`src/rtl/core_pkg.sv`:
```
// Core-wide constants and types shared by the memory arbiter and its FIFO.
package core_pkg;

  localparam int Xlen = 32;

  // Requester ids on the shared memory port
  localparam int   ArbPorts = 2;
  localparam logic ArbInst  = 1'b0;
  localparam logic ArbData  = 1'b1;

  typedef enum logic {
    ArbIdle,
    ArbLocked
  } arb_state_e;

endpackage

```
`src/rtl/mem_arbiter_owner_fifo.sv`:
```
// In-order record of which requester owns each accepted, unanswered request.
module owner_fifo #(
  parameter int Depth = 4
) (
  input  logic                       clk_i,
  input  logic                       rst_i,
  input  logic                       push_i,
  input  logic                       push_id_i,
  input  logic                       pop_i,
  output logic                       head_id_o,
  output logic                       full_o,
  output logic                       empty_o,
  output logic [$clog2(Depth):0]     count_o
);

  localparam int PtrW = $clog2(Depth);
  localparam int CntW = PtrW + 1;

  logic [PtrW-1:0] wr_ptr_q, wr_ptr_d;
  logic [PtrW-1:0] rd_ptr_q, rd_ptr_d;
  logic [CntW-1:0] count_q, count_d;
  logic [Depth-1:0] mem_q;
  logic do_push, do_pop;

  assign full_o    = (count_q == CntW'(Depth));
  assign empty_o   = (count_q == '0);
  assign count_o   = count_q;
  assign head_id_o = mem_q[rd_ptr_q];

  // Pointer and occupancy update; push and pop in one cycle leave the count unchanged
  always_comb begin
    do_push  = push_i && !full_o;
    do_pop   = pop_i && !empty_o;
    wr_ptr_d = wr_ptr_q;
    rd_ptr_d = rd_ptr_q;
    count_d  = count_q;
    if (do_push) wr_ptr_d = wr_ptr_q + PtrW'(1);
    if (do_pop)  rd_ptr_d = rd_ptr_q + PtrW'(1);
    case ({do_push, do_pop})
      2'b10:   count_d = count_q + CntW'(1);
      2'b01:   count_d = count_q - CntW'(1);
      default: count_d = count_q;
    endcase
  end

  // Control registers; reset drops every outstanding owner record
  always_ff @(posedge clk_i) begin
    if (rst_i) begin
      wr_ptr_q <= '0;
      rd_ptr_q <= '0;
      count_q  <= '0;
    end else begin
      wr_ptr_q <= wr_ptr_d;
      rd_ptr_q <= rd_ptr_d;
      count_q  <= count_d;
    end
  end

  // Owner storage; contents are meaningless while the slot is unoccupied
  always_ff @(posedge clk_i) begin
    if (do_push) mem_q[wr_ptr_q] <= push_id_i;
  end

endmodule

```
`src/rtl/mem_arbiter.sv`:
```
// Shares one downstream memory port between instruction fetch (port 0) and
// the LSU (port 1) with a locked round-robin grant; responses return in order.
module mem_arbiter #(
  parameter int Xlen           = core_pkg::Xlen,
  parameter int MaskBits       = Xlen / 8,
  parameter int MaxOutstanding = 4
) (
  input  logic                  clk_i,
  input  logic                  rst_i,
  input  logic [1:0]            req_valid_i,
  output logic [1:0]            req_ready_o,
  input  logic [2*Xlen-1:0]     req_addr_i,
  input  logic [2*Xlen-1:0]     req_wdata_i,
  input  logic [2*MaskBits-1:0] req_wmask_i,
  output logic [Xlen-1:0]       rsp_rdata_o,
  output logic [1:0]            rsp_rvalid_o,
  input  logic                  mem_ready_i,
  output logic                  mem_valid_o,
  output logic [Xlen-1:0]       mem_addr_o,
  output logic [Xlen-1:0]       mem_wdata_o,
  output logic [MaskBits-1:0]   mem_wmask_o,
  input  logic [Xlen-1:0]       mem_rdata_i,
  input  logic                  mem_rvalid_i
);

  import core_pkg::*;

  localparam int CntW = $clog2(MaxOutstanding) + 1;

  arb_state_e      state_q, state_d;
  logic            last_grant_q, last_grant_d;
  logic            lock_id_q, lock_id_d;
  logic            grant;
  logic            mem_valid;
  logic            accept;
  logic            pop;
  logic            fifo_full, fifo_empty, fifo_head;
  logic [CntW-1:0] fifo_count;

  // Grant selection and FSM next state; the grant is combinational so a ready
  // downstream accepts in the same cycle the request appears
  always_comb begin
    state_d      = state_q;
    last_grant_d = last_grant_q;
    lock_id_d    = lock_id_q;
    grant        = lock_id_q;
    mem_valid    = 1'b0;
    case (state_q)
      ArbIdle: begin
        // Full is judged on the registered count, so a same-cycle pop does not free a slot
        if (!fifo_full && (req_valid_i != 2'b00)) begin
          mem_valid = 1'b1;
          if (req_valid_i == 2'b11) grant = ~last_grant_q;
          else                      grant = req_valid_i[1];
          if (mem_ready_i) begin
            last_grant_d = grant;
          end else begin
            lock_id_d = grant;
            state_d   = ArbLocked;
          end
        end
      end
      ArbLocked: begin
        // Hold the stalled request on the bus until the downstream takes it
        mem_valid = 1'b1;
        grant     = lock_id_q;
        if (mem_ready_i) begin
          last_grant_d = lock_id_q;
          state_d      = ArbIdle;
        end
      end
      default: state_d = ArbIdle;
    endcase
    if (rst_i) mem_valid = 1'b0;
  end

  // Downstream payload mux and response routing back to the recorded owner
  always_comb begin
    accept       = mem_valid && mem_ready_i;
    mem_valid_o  = mem_valid;
    req_ready_o  = 2'b00;
    if (accept) req_ready_o = grant ? 2'b10 : 2'b01;
    mem_addr_o   = grant ? req_addr_i[2*Xlen-1:Xlen]  : req_addr_i[Xlen-1:0];
    mem_wdata_o  = grant ? req_wdata_i[2*Xlen-1:Xlen] : req_wdata_i[Xlen-1:0];
    mem_wmask_o  = '0;
    if (mem_valid) mem_wmask_o = grant ? req_wmask_i[2*MaskBits-1:MaskBits]
                                       : req_wmask_i[MaskBits-1:0];
    pop          = mem_rvalid_i && !fifo_empty && !rst_i;
    rsp_rvalid_o = 2'b00;
    if (pop) rsp_rvalid_o = fifo_head ? 2'b10 : 2'b01;
    rsp_rdata_o  = mem_rdata_i;
  end

  // FSM state register; last_grant resets to data so inst wins the first tie
  always_ff @(posedge clk_i) begin
    if (rst_i) begin
      state_q      <= ArbIdle;
      last_grant_q <= ArbData;
      lock_id_q    <= ArbInst;
    end else begin
      state_q      <= state_d;
      last_grant_q <= last_grant_d;
      lock_id_q    <= lock_id_d;
    end
  end

  owner_fifo #(
    .Depth(MaxOutstanding)
  ) u_owner_fifo (
    .clk_i     (clk_i),
    .rst_i     (rst_i),
    .push_i    (accept),
    .push_id_i (grant),
    .pop_i     (pop),
    .head_id_o (fifo_head),
    .full_o    (fifo_full),
    .empty_o   (fifo_empty),
    .count_o   (fifo_count)
  );

  a_locked_hold: assert property (@(posedge clk_i) disable iff (rst_i)
    (state_q == ArbLocked) |-> req_valid_i[lock_id_q]);

  a_rvalid_owned: assert property (@(posedge clk_i) disable iff (rst_i)
    mem_rvalid_i |-> !fifo_empty);

  a_count_bound: assert property (@(posedge clk_i) disable iff (rst_i)
    fifo_count <= CntW'(MaxOutstanding));

endmodule

```
`config.mk`:
```
export PLATFORM = asap7
export DESIGN_NAME = mem_arbiter
export DESIGN_NICKNAME = d
export VERILOG_FILES = /design/src/rtl/core_pkg.sv /design/src/rtl/mem_arbiter_owner_fifo.sv /design/src/rtl/mem_arbiter.sv
export SDC_FILE = /design/constraint.sdc
export NUM_CORES = 1
export LEC_CHECK = 0
export ABC_AREA = 1
export BUFFER_PORTS_ARGS = -buffer_cell BUFx3_ASAP7_75t_R
export CAP_MARGIN = 10
export CORE_MARGIN = 1.5
export CORE_UTILIZATION = 38
export CORNER = BC
export DETAILED_ROUTE_END_ITERATION = 10
export PLACE_DENSITY = 0.89
export SETUP_SLACK_MARGIN = 50.0
export SLEW_MARGIN = 20
export SYNTH_ARGS = -nofsm -noshare
export SYNTH_HDL_FRONTEND = slang
export SYNTH_SLANG_ARGS = --single-unit
```
`constraint.sdc`:
```
# times in ps, capacitances in fF
create_clock -name clk_i -period 330 [get_ports clk_i]
set_input_delay 66 -clock clk_i [delete_from_list [all_inputs] [get_ports clk_i]]
set_output_delay 66 -clock clk_i [all_outputs]
set_load 5 [all_outputs]
```
Yosys cells after proc, flatten, opt, wreduce, memory -nomap -nowiden
Index checks and enable logic that the tools add are counted.
{"block": "totals", "register_bits": 14}
{"block": "classes", "magnitude_cmp": 3, "reduce_logical": 15, "n_addsub": 4, "bitwise": 3, "mux": 27, "eq_ne": 7}
{"operator": "32-bit two-way mux", "n": 2}
{"operator": "1-bit two-way mux", "n": 11}
{"operator": "2-bit two-way mux", "n": 4}
{"operator": "4-bit two-way mux", "n": 2}
{"operator": "1-bit one-hot mux with 2 select lines", "n": 4}
{"operator": "1-bit logical AND", "n": 7}
{"operator": "2-bit by 3-bit less-than comparator with 1-bit output, second input constant", "n": 2}
{"operator": "2-bit != test, second input constant", "n": 3}
{"operator": "3-bit one-hot mux with 2 select lines", "n": 1}
{"operator": "3-bit AND reduction", "n": 2}
{"operator": "2-bit by 1-bit adder with 2-bit output, second input constant", "n": 2}
{"operator": "4-bit bitwise mux", "n": 1}
{"operator": "2-bit == test, second input constant", "n": 2}
{"operator": "2-bit nonzero test", "n": 2}
{"operator": "3-bit by 1-bit adder with 3-bit output, second input constant", "n": 1}
{"operator": "3-bit == test, second input constant", "n": 1}
{"operator": "1-bit logical NOT", "n": 3}
{"operator": "3-bit logical NOT", "n": 1}
{"operator": "1-bit inverter", "n": 3}
{"operator": "3-bit by 1-bit subtractor with 3-bit output, second input constant", "n": 1}
{"operator": "1-bit binary-select mux with 2-bit select", "n": 1}
{"operator": "1-bit demux with 2-bit select", "n": 1}
{"operator": "2-bit by 1-bit == test with 1-bit output, second input constant", "n": 1}
{"operator": "2-bit by 1-bit greater-or-equal comparator with 1-bit output, second input constant", "n": 1}

Longest topological paths before layout
Gate-level depths: netlist (run 1).
{"block": "depth", "ltp_word": 10, "mapped_depth": 9}

Hierarchy
A second synthesis (run 1) with hierarchy kept.
{"block": "unflattened", "hier_cells": 366, "area_unflattened_um2": 41.028}
{"mod": "mem_arbiter", "area_per_inst_um2": 32.338, "cells_each": 294, "seq_area_each_um2": 0.875, "n_inst": 1}
{"mod": "owner_fifo", "area_per_inst_um2": 8.690, "cells_each": 72, "seq_area_each_um2": 3.208, "n_inst": 1}

Least setup slack after synthesis (run 1)
Ideal clock, no wire load.
{"block": "synth_timing", "path_kind": "input to output", "from": "input req_valid_i[0]", "to": "output mem_wdata_o[10]", "path_buffers": 2, "stages": 8, "arrival_time_ps": 204.4, "path_slack_ps": 59.6, "cell_sequence": "NOR2x1 > AOI21x1 > AND3x4 > NOR2x2 > BUFx6f > BUFx6f > AND2x2 > AO21x1"}
{"block": "synth_via", "elab_chain_len": 5}
{"element": "start: declaration", "line_no": "mem_arbiter.sv:10", "text": "input logic [1:0] req_valid_i,"}
{"element": "2-bit == test or 2-bit nonzero test (tied branches)", "line_no": "mem_arbiter.sv:53, mem_arbiter.sv:51"}
{"element": "1-bit two-way mux or 1-bit logical AND (tied branches)", "line_no": "mem_arbiter.sv:53, mem_arbiter.sv:51"}
{"element": "1-bit two-way mux *", "line_no": "mem_arbiter.sv:51", "text": "if (!fifo_full && (req_valid_i != 2'b00)) begin"}
{"element": "1-bit one-hot mux with 2 select lines *", "line_no": "mem_arbiter.sv:48", "text": "case (state_q)"}
{"element": "32-bit two-way mux *", "line_no": "mem_arbiter.sv:84", "text": "mem_wdata_o = grant ? req_wdata_i[2*Xlen-1:Xlen] : req_wdata_i[Xlen-1:0];"}
{"element": "end: declaration", "line_no": "mem_arbiter.sv:20", "text": "output logic [Xlen-1:0] mem_wdata_o,"}
Every way passes the cells marked *; elsewhere a longest branch is shown, timed or not.

Worst setup path after layout (run 1)
{"block": "layout_timing", "from": "register u_owner_fifo.count_q[1] (netlist: u_owner_fifo.count_o[1])", "to": "output mem_wdata_o[1]"}
{"block": "layout_via", "elab_chain_len": 6}
{"element": "start: declaration", "line_no": "mem_arbiter_owner_fifo.sv:21", "text": "logic [CntW-1:0] count_q, count_d;"}
{"element": "start signal: assignment", "line_no": "mem_arbiter_owner_fifo.sv:55", "text": "count_q <= count_d;"}
{"element": "3-bit == test", "line_no": "mem_arbiter_owner_fifo.sv:25", "text": "assign full_o = (count_q == CntW'(Depth));"}
{"element": "1-bit logical NOT", "line_no": "mem_arbiter.sv:51"}
{"element": "1-bit logical AND", "line_no": "mem_arbiter.sv:51"}
{"element": "1-bit two-way mux", "line_no": "mem_arbiter.sv:51"}
{"element": "1-bit one-hot mux with 2 select lines", "line_no": "mem_arbiter.sv:48"}
{"element": "32-bit two-way mux", "line_no": "mem_arbiter.sv:84"}
Every way passes these cells.

==> results of run 1 <==
-- flip-flops by register name (all words and copies together), names as in the netlist --
name,count
lock_id_q,1
u_owner_fifo.rd_ptr_q,2
u_owner_fifo.wr_ptr_q,2
u_owner_fifo.mem_q,4
u_owner_fifo.count_o,3
state_q,1
last_grant_q,1
-- power by group through the flow --
stage | combinational (mW) | sequential [mW] | clock [mW]
global route | 0.450 | 0.0838 | 0.0347
CTS | 0.424 | 0.0833 | 0.0330
floorplan | 0.247 | 0.0846 | 0
global placement | 0.356 | 0.0855 | 0
finish | 0.439 | 0.0835 | 0.0328
detailed placement | 0.360 | 0.0856 | 0
-- repair_timing --
item | 4_1_cts | 5_1_grt
hold buffers | 0 | 0
resized for setup | 60 | 14
pin swaps | 25 | 12
gates cloned | 9 | 1
setup buffers | 17 | 2
setup endpoints to repair | 69 | 70
-- logic make-up (layout without fill, tap and decap cells) --
kind of cell,count (synthesis),in the layout,synth area share
AND/OR/NAND/NOR,107,107,0.360
AO/OA/AOI/OAI,100,100,0.336
buffers and inverters,66,270,0.159
flip-flops,14,14,0.145
-- how the worst max path moves through the flow --
stage	to	cells past startpoint	slack [ps]	from
6_report	mem_wdata_o[1]	10	27	u_owner_fifo.count_o[1]
5_1_grt	mem_wdata_o[1]	10	22	u_owner_fifo.count_o[1]
4_1_cts	mem_addr_o[11]	11	35	u_owner_fifo.count_o[1]
3_5_place_dp	mem_wdata_o[26]	9	27	req_valid_i[0]
3_3_place_gp	mem_wdata_o[24]	10	31	req_valid_i[0]
2_1_floorplan	mem_wdata_o[10]	8	60	req_valid_i[0]
-- cell usage after synthesis --
master	number
AOI21x1	3
NOR2x1	5
AND2x2	71
DFFHQNx1	14
AND3x1	5
NOR2x2	4
AOI211x1	1
AND2x4	2
OR4x1	1
INVx3	1
BUFx3	1
BUFx2	44
NAND2x1	14
AND3x4	1
NAND2x2	1
AO21x1	76
NAND3x1	3
BUFx6f	2
OA21x2	11
INVx1	16
OAI21x1	8
INVx2	2
AOI221x1	1
-- area by class of cell --
type                       count  area, sq um
fill                         317         19.4
multi-input combinational    207         20.7
sequential                    14         4.08
clock buffer                   3        0.219
inverter                      19        0.933
tap                           62         1.81
timing repair inverter         1       0.0875
timing repair buffer         247         24.7
-- per-stage QoR --
stage | std cells | hold WS, ps
after floorplan | 287 | 38.7
after global placement | 521 | 40.0
after detailed placement | 521 | 42.2
after CTS | 550 | 41.6
after global routing | 553 | 40.9
final | 553 | 41.3
-- layer usage --
layer	part of all wire	up-vias	wire [um]
M1	-	1317	-
M2	0.27	1700	374
M3	0.40	388	560
M4	0.21	181	288
M5	0.12	6	162
M6	0.00072	0	1
M7	0	-	0
-- cell usage in the layout (no fill, tap or decap), types with 2 or more instances in the layout --
cell and instances:
BUFx12f 11, INVx1 16, AND2x2 52, NAND3x1 3, OAI21x1 8, BUFx2 3
NAND2x1 14, BUFx3 216, BUFx6f 19, OA21x2 11, AND2x4 21, AO21x1 76
AOI21x1 3, NOR2x2 4, NOR2x1 5, INVx2 2, DFFHQNx1 14, AND3x1 5
-- worst reg2reg max path, stage by stage, from the launching register on --
cell and delay (ps):
DFFHQNx1 44, AND2x4 18, AOI21x1 12, BUFx3 16, BUFx3 13, OAI21x1 20, NOR2x2 23, NAND3x1 27
OAI21x1 14, AND2x2 19, NOR2x1 7
==> impl_metrics.yaml, run 1 <==
min_path:
  worstHoldStart: "rst_i"
  hold_depth: 2
  min_path_type: "in -> reg"
  min_to: "u_owner_fifo.count_o[0]"
pwr:
  combinationalPowerShare: 0.790
  powerDensity_nw_per_um2: 10600
  sw_frac_of_total: 0.408
  p_clk_frac: 0.059
  power.total_mw: 0.555
  peakVddDrop_mv: 2.17
  power_frac_seq: 0.150
  p_leak_nw: 39.2
  p_switching_mw: 0.226
  intPower_mw: 0.329
global_route:
  grt_busiest_layer: "M3"
  grt_pass1_vias: 3405
  grt_start_max_net_pins: 14
  grt_first_pass_wirelength_um: 1880
  grt_overflow: 0
  m2_usage: 0.191
  grt_util_m3: 0.199
  grt_util_all_layers: 0.111
  grt.m4_usage: 0.0970
timing:
  finalSetupViolCount: 0
  fin_crit_sh: 0.917
  min_period_ps: 303
  relSlewSlack: 0.863
  max_freq_mhz: 3300
  fin_ws_ps: 27.4
  hold_viol: 0
  setup_tns_ps: 0
  tightest_slew_ps: 43.7
  rsz0062_at_grt: "yes"
  slew_violations: 0
  clock_skew_ps: 2.16
synthesis:
  syn_area_per_cell_sq_um: 0.0979
  mappedNetlistNets: 461
  synthTopCellsByArea: "AO21x1, AND2x2, DFFHQNx1, BUFx2, NAND2x1"
  netlist_instances: 287
  ys_warn_count: 1
  syn_area_sq_um: 28.1
  yosysTopAreaCellShare: 0.237
  ys_types: 23
  yosysSeqAreaShare: 0.145
  synth-seq-cells: 14
  yosys.area.top_type: "AO21x1"
routing:
  postRouteAntennaNets: 0
  wl_um: 1390
  dr.pass1.iters: 2
  avgRoutedWirePerCell_um: 2.51
  via_per_inst: 6.50
  dr_total_vias: 3592
  remaining_drc_errors: 0
  drtIter0Drc: 51
cells_and_area:
  diodes: 0
  nets: 667
  fin_area_sq_um: 52.5
  drive_gt1_frac: 0.701
  postLayoutCoreUtil: 0.730
  synthToLayoutAreaGrowth_pct: 86.6
clock_network:
  cts.clk_slew.worst_paths_ps: 19
  clk_latency_ps: 31
  ctsHtreeMaxLevel: 1
  cts_buffers: 3
  clock-sinks: 14
  cts_tree: "built"
  clock_path_buffers: 2
  cts-root-buf: "BUFx2"
setup_path:
  cpMaxStageDelayCell: "DFFHQNx1"
  crit_path_cell_trace: "AND2x4 > AOI21x1 > AND2x4 > NOR2x2 > NOR2x2 > BUFx6f > BUFx12f > AND2x2 > AO21x1 > BUFx3"
  path_max_fanout: 7
  path_buf_inv: 3
  r2r-end: "u_owner_fifo.count_o[2]"
  path_delay_family: "simple AND/OR/NAND/NOR gates"
  ff2ff_path_depth: 10
  rrSetupSlack_ps: 109
  cp_data_required_time_ps: 264
  worst_setup_path_start_kind: "register"
  max_stage_delay_ps: 44
  rr_startpoint: "u_owner_fifo.count_o[1]"
  critPathKind: "reg -> out"
  cp-end-kind: "primary output"
  arrival_ps: 237
placement:
  port_buffers: 214
  place_area_sq_um: 45.7
  pre_cts_ws_ps: 26.8
  place_hpwl_um: 1040
  place_congestion: 0.587
die:
  num_rows: 31
  die_w_um: 11.6
  io_pins: 279
  core_area_sq_um: 71.9
  die_h_um: 11.6
  initial_core_util: 0.391
  dieArea_sq_um: 135
flow_run:
  maxCapViolCount: 0
run_status:
  run_status: "finished clean"
(Power assumes the default switching activity.)
==> run 2, diff against run 1 <==
Settings changed: ABC_AREA 1 to 0, PLACE_DENSITY 0.89 to 0.88.
==> impl_metrics.yaml, run 2 <==
synthesis:
  syn_area_sq_um: 28.8
  synth-seq-cells: 14
  async_flop_share: 0
  synthFlopType: "DFFHQNx1"
  netlist_instances: 287
  synth_common_cells: "AND2x2, AO21x1, BUFx2"
  synthTopCellsByArea: "AND2x2, AO21x1, DFFHQNx1, BUFx2, BUFx6f"
  mappedNetlistNets: 461
  ys_warn_count: 1
  ys_types: 28
  post-synth-top-count-cell: "AND2x2"
  yosys.area.top_type: "AND2x2"
  yosysTopAreaCellShare: 0.243
  yosysSeqAreaShare: 0.142
  syn_area_per_cell_sq_um: 0.100
placement:
  port_buffers: 214
  dp_cells: 517
  place_congestion: 0.576
  place_area_sq_um: 45.5
  pre_cts_ws_ps: 48.2
  place_hpwl_um: 1120
timing:
  fin_crit_sh: 0.879
  finalSetupViolCount: 0
  rsz0062_at_grt: "yes"
  max_freq_mhz: 3450
  slew_violations: 0
  clock_skew_ps: 2.00
  relSlewSlack: 0.837
  min_period_ps: 290
  fin_ws_ps: 39.8
  hold_ws_ps: 39.0
  tightest_slew_ps: 52.3
  hold_viol: 0
  setup_tns_ps: 0
setup_path:
  cpMaxStageDelayCell: "DFFHQNx2"
  rr_startpoint: "u_owner_fifo.count_o[1]"
  cp-end-kind: "primary output"
  path_delay_family: "compound AO/OA/AOI/OAI gates"
  worst_setup_path_start_kind: "register"
  critPathKind: "reg -> out"
  rrSetupSlack_ps: 141
  arrival_ps: 224
  cp_data_required_time_ps: 264
  cp_common_cell: "BUFx3"
  path_max_fanout: 5
  crit_path_cell_trace: "NAND2x2 > OA211x2 > OA22x2 > BUFx3 > BUFx4f > AND2x4 > AO21x1 > BUFx3"
  path_buf_inv: 3
  max_stage_delay_ps: 48
  r2r-end: "u_owner_fifo.mem_q[2]"
  ff2ff_path_depth: 8
routing:
  remaining_drc_errors: 0
  dr.pass1.iters: 3
  postRouteAntennaNets: 0
  avgRoutedWirePerCell_um: 2.64
  dr_total_vias: 3623
  drtIter0Drc: 50
  wl_um: 1440
  via_per_inst: 6.65
min_path:
  min_to: "u_owner_fifo.mem_q[0]"
  hold_depth: 1
  min_path_type: "reg -> reg"
  worstHoldStart: "u_owner_fifo.mem_q[0]"
cells_and_area:
  layout_commonest_cell: "BUFx3"
  postLayoutCoreUtil: 0.707
  synthToLayoutAreaGrowth_pct: 78.5
  fin_area_sq_um: 51.4
  nets: 658
  diodes: 0
  stdcell_count: 545
  final_cell_mix: "BUFx3, AO21x1, AND2x2"
  largest_reg_flops: 4
  largest-register: "u_owner_fifo.mem_q"
  drive_gt1_frac: 0.731
die:
  core_area_sq_um: 72.8
  die_w_um: 11.7
  io_pins: 279
  num_rows: 31
  dieArea_sq_um: 137
  die_h_um: 11.7
  initial_core_util: 0.396
pwr:
  p_leak_nw: 40.4
  powerDensity_nw_per_um2: 10300
  intPower_mw: 0.318
  power.total_mw: 0.529
  peakVddDrop_mv: 2.34
  power_frac_seq: 0.176
  p_switching_mw: 0.211
  sw_frac_of_total: 0.398
  p_clk_frac: 0.079
  combinationalPowerShare: 0.746
clock_network:
  cts_tree: "built"
  clock-sinks: 14
  clk_latency_ps: 31
  clock_path_buffers: 2
  cts-root-buf: "BUFx2"
  ctsHtreeMaxLevel: 1
  cts.clk_slew.worst_paths_ps: 20
  cts_buffers: 3
run_status:
  run_status: "finished clean"
global_route:
  grt_util_all_layers: 0.105
  grt_first_pass_wirelength_um: 1790
  grt_pass1_vias: 3173
  grt_overflow: 0
  grt_start_max_net_pins: 58
flow_run:
  maxCapViolCount: 0
[run 2: power by group through the flow]
stage               registers (mW)  logic [mW]  clock network [mW]
floorplan                   0.0911       0.254                   0
global placement            0.0990       0.334                   0
detailed placement          0.0991       0.337                   0
CTS                         0.0928       0.350              0.0413
global route                0.0935       0.405              0.0436
finish                      0.0930       0.395              0.0417
[run 2: worst reg2reg max path, stage delays in order (launching register included)]
cell	delay, ps
DFFHQNx2	48
NAND2x2	15
OA211x2	22
OA22x2	23
BUFx6f	17
BUFx12f	16
BUFx3	14
AND4x2	26
AOI21x1	7
[run 2: what timing repair did]
action                                  4_1_cts  5_1_grt
hold buffers                                  0        0
endpoints found under the hold margin         0        0
setup buffers                                 4       11
resized for setup                             9       64
pin swaps                                     0        7
cloned                                        0        9
endpoints found under the setup margin       70       68
[run 2: kinds of logic after synthesis]
group	share of synthesized area
xor+xnor	0.0167
buf+inv	0.166
simple gates	0.355
compound gates	0.320
flops	0.142
[run 2: final cells by class]
cell class	count	area (sq um)
Clock buffer	4	0.335
Fill cell	373	21.3
Inverter	11	0.481
Multi-Input combinational cell	212	21.9
Sequential cell	14	4.14
Tap cell	62	1.81
Timing Repair Buffer	242	22.8
[run 2: worst max path at each step]
stage / depth (start not counted) / to / slack [ps] / start
2_1_floorplan: 6 / mem_wdata_o[24] / 80 / req_valid_i[0]
3_3_place_gp: 7 / mem_wdata_o[29] / 50 / req_valid_i[0]
3_5_place_dp: 7 / mem_wdata_o[29] / 48 / req_valid_i[0]
4_1_cts: 7 / mem_addr_o[10] / 47 / u_owner_fifo.count_o[1]
5_1_grt: 8 / mem_addr_o[19] / 36 / u_owner_fifo.count_o[0]
6_report: 8 / mem_addr_o[19] / 40 / u_owner_fifo.count_o[0]
[run 2: metal layers]
metal	vias up	global-route usage	wire length, um
M2	1744	0.177	379
M4	158	0.0763	279
M1	1322	-	-
M6	0	0.00781	8
M7	-	0	0
M3	377	0.199	615
M5	22	0.0597	158
==> run 3, diff against run 2 <==
Settings changed: SETUP_SLACK_MARGIN 50.0 to 2.0.
==> impl_metrics.yaml, run 3 (synthesis gave the netlist of run 2 again) <==
routing:
  via_per_inst: 6.37
  avgRoutedWirePerCell_um: 2.42
  drtIter0Drc: 71
  postRouteAntennaNets: 0
  remaining_drc_errors: 0
  dr_total_vias: 3320
  dr.pass1.iters: 2
  wl_um: 1260
global_route:
  grt_util_m3: 0.196
  grt_overflow: 0
  grt_pass1_vias: 3156
  m2_usage: 0.176
  grt_first_pass_wirelength_um: 1780
  grt.m4_usage: 0.0763
  grt_start_max_net_pins: 58
  grt_util_all_layers: 0.104
  grt_busiest_layer: "M3"
setup_path:
  critPathKind: "reg -> out"
  path_max_fanout: 29
  rr_startpoint: "u_owner_fifo.count_o[0]"
  worst_setup_path_start_kind: "register"
  rrSetupSlack_ps: 135
  arrival_ps: 246
  ff2ff_path_depth: 6
  cp_data_required_time_ps: 264
  r2r-end: "u_owner_fifo.mem_q[1]"
  cp-end-kind: "primary output"
die:
  core_area_sq_um: 72.8
  num_rows: 31
  dieArea_sq_um: 137
  die_w_um: 11.7
  initial_core_util: 0.396
  io_pins: 279
  die_h_um: 11.7
timing:
  tightest_slew_ps: 61.2
  max_freq_mhz: 3210
  relSlewSlack: 0.809
  clock_skew_ps: 1.62
  rsz0062_at_grt: "no"
  fin_ws_ps: 18.4
  finalSetupViolCount: 0
  min_period_ps: 312
  slew_violations: 0
  hold_viol: 0
  fin_crit_sh: 0.944
  setup_tns_ps: 0
min_path:
  min_path_type: "reg -> reg"
  hold_depth: 1
  worstHoldStart: "u_owner_fifo.mem_q[0]"
  min_to: "u_owner_fifo.mem_q[0]"
flow_run:
  maxCapViolCount: 0
clock_network:
  cts_buffers: 3
  cts-root-buf: "BUFx2"
  clock-sinks: 14
  clk_latency_ps: 31
  ctsHtreeMaxLevel: 1
  clock_path_buffers: 2
  postCtsHoldBufs: 0
  cts.clk_slew.worst_paths_ps: 20
  ctsResizeCount: 0
  cts_tree: "built"
  postCtsSetupRepairBufs: 0
pwr:
  combinationalPowerShare: 0.709
  p_switching_mw: 0.194
  p_leak_nw: 32.6
  sw_frac_of_total: 0.410
  peakVddDrop_mv: 2.09
  powerDensity_nw_per_um2: 10300
  p_clk_frac: 0.087
  intPower_mw: 0.280
  power_frac_seq: 0.204
cells_and_area:
  diodes: 0
  final_cell_mix: "BUFx3, AND2x2, AO21x1"
  nets: 634
  synthToLayoutAreaGrowth_pct: 59.1
  largest-register: "u_owner_fifo.mem_q"
  n_fill_cell: 423
  layout_commonest_cell: "BUFx3"
  largest_reg_flops: 4
  drive_gt1_frac: 0.706
placement:
  port_buffers: 214
  place_congestion: 0.576
  place_hpwl_um: 1120
  pre_cts_ws_ps: 48.2
run_status:
  run_status: "finished clean"
## run 3: changes by cell type in the layout (fill, tap and decap cells not counted), moves of 2 or more
| cell | previous run | this run |
|---|---|---|
| AND2x2 | 47 | 80 |
| AND2x4 | 33 | 0 |
| BUFx6f | 12 | 2 |
| BUFx3 | 222 | 216 |
| BUFx12f | 4 | 0 |
| DFFHQNx1 | 10 | 14 |
| DFFHQNx2 | 4 | 0 |
| BUFx4f | 3 | 1 |
## run 3: cell type report
class / count / area [sq um] / share of cell area
inverter: 11 / 0.481 / 0.0105
timing repair buffer: 218 / 19.2 / 0.419
tap: 62 / 1.81 / 0.0395
multi-input combinational: 212 / 19.9 / 0.435
sequential: 14 / 4.08 / 0.0891
clock buffer: 4 / 0.335 / 0.00732
## run 3: worst max-delay path: stages, from the launching register on
cell	delay, ps
DFFHQNx1	60
NAND2x2	22
OAI21x1	16
OA22x2	27
BUFx3	28
AND2x2	24
AO21x1	16
BUFx3	17
## run 3: routing by layer
metal	share of wire	up-vias	routed length, um
M7	0	-	0
M6	0.0063	0	8
M5	0.13	22	159
M4	0.20	155	254
M3	0.40	330	499
M2	0.27	1539	340
M1	-	1274	-
## run 3: metrics by stage
step | cells | hold slack, ps | utilization | instance area, sq um | total power [mW]
floorplan | 287 | 36.6 | - | 28.8 | 0.346
global placement | 517 | 38.7 | 0.625 | 45.5 | 0.433
detailed placement | 517 | 38.4 | 0.625 | 45.5 | 0.436
CTS | 521 | 39.0 | 0.630 | 45.8 | 0.476
global route | 521 | 40.4 | 0.630 | 45.8 | 0.487
finish | 521 | 39.1 | 0.630 | 45.8 | 0.474
## run 3: worst max path at each step
stage                                        from               to  slack [ps]
after global placement             req_valid_i[0]  mem_wdata_o[29]          50
after CTS                 u_owner_fifo.count_o[0]  mem_wdata_o[29]          19
after detailed placement           req_valid_i[0]  mem_wdata_o[29]          48
final                     u_owner_fifo.count_o[0]  mem_wdata_o[29]          18
after floorplan                    req_valid_i[0]  mem_wdata_o[24]          80
after global routing      u_owner_fifo.count_o[0]   mem_addr_o[26]          10
## run 3: power groups by stage
stage | Clock, mW | Sequential (mW) | Combinational, mW
finish | 0.0414 | 0.0967 | 0.336
global placement | 0 | 0.0990 | 0.334
detailed placement | 0 | 0.0991 | 0.337
CTS | 0.0413 | 0.0967 | 0.338
floorplan | 0 | 0.0911 | 0.254
global route | 0.0432 | 0.0976 | 0.346
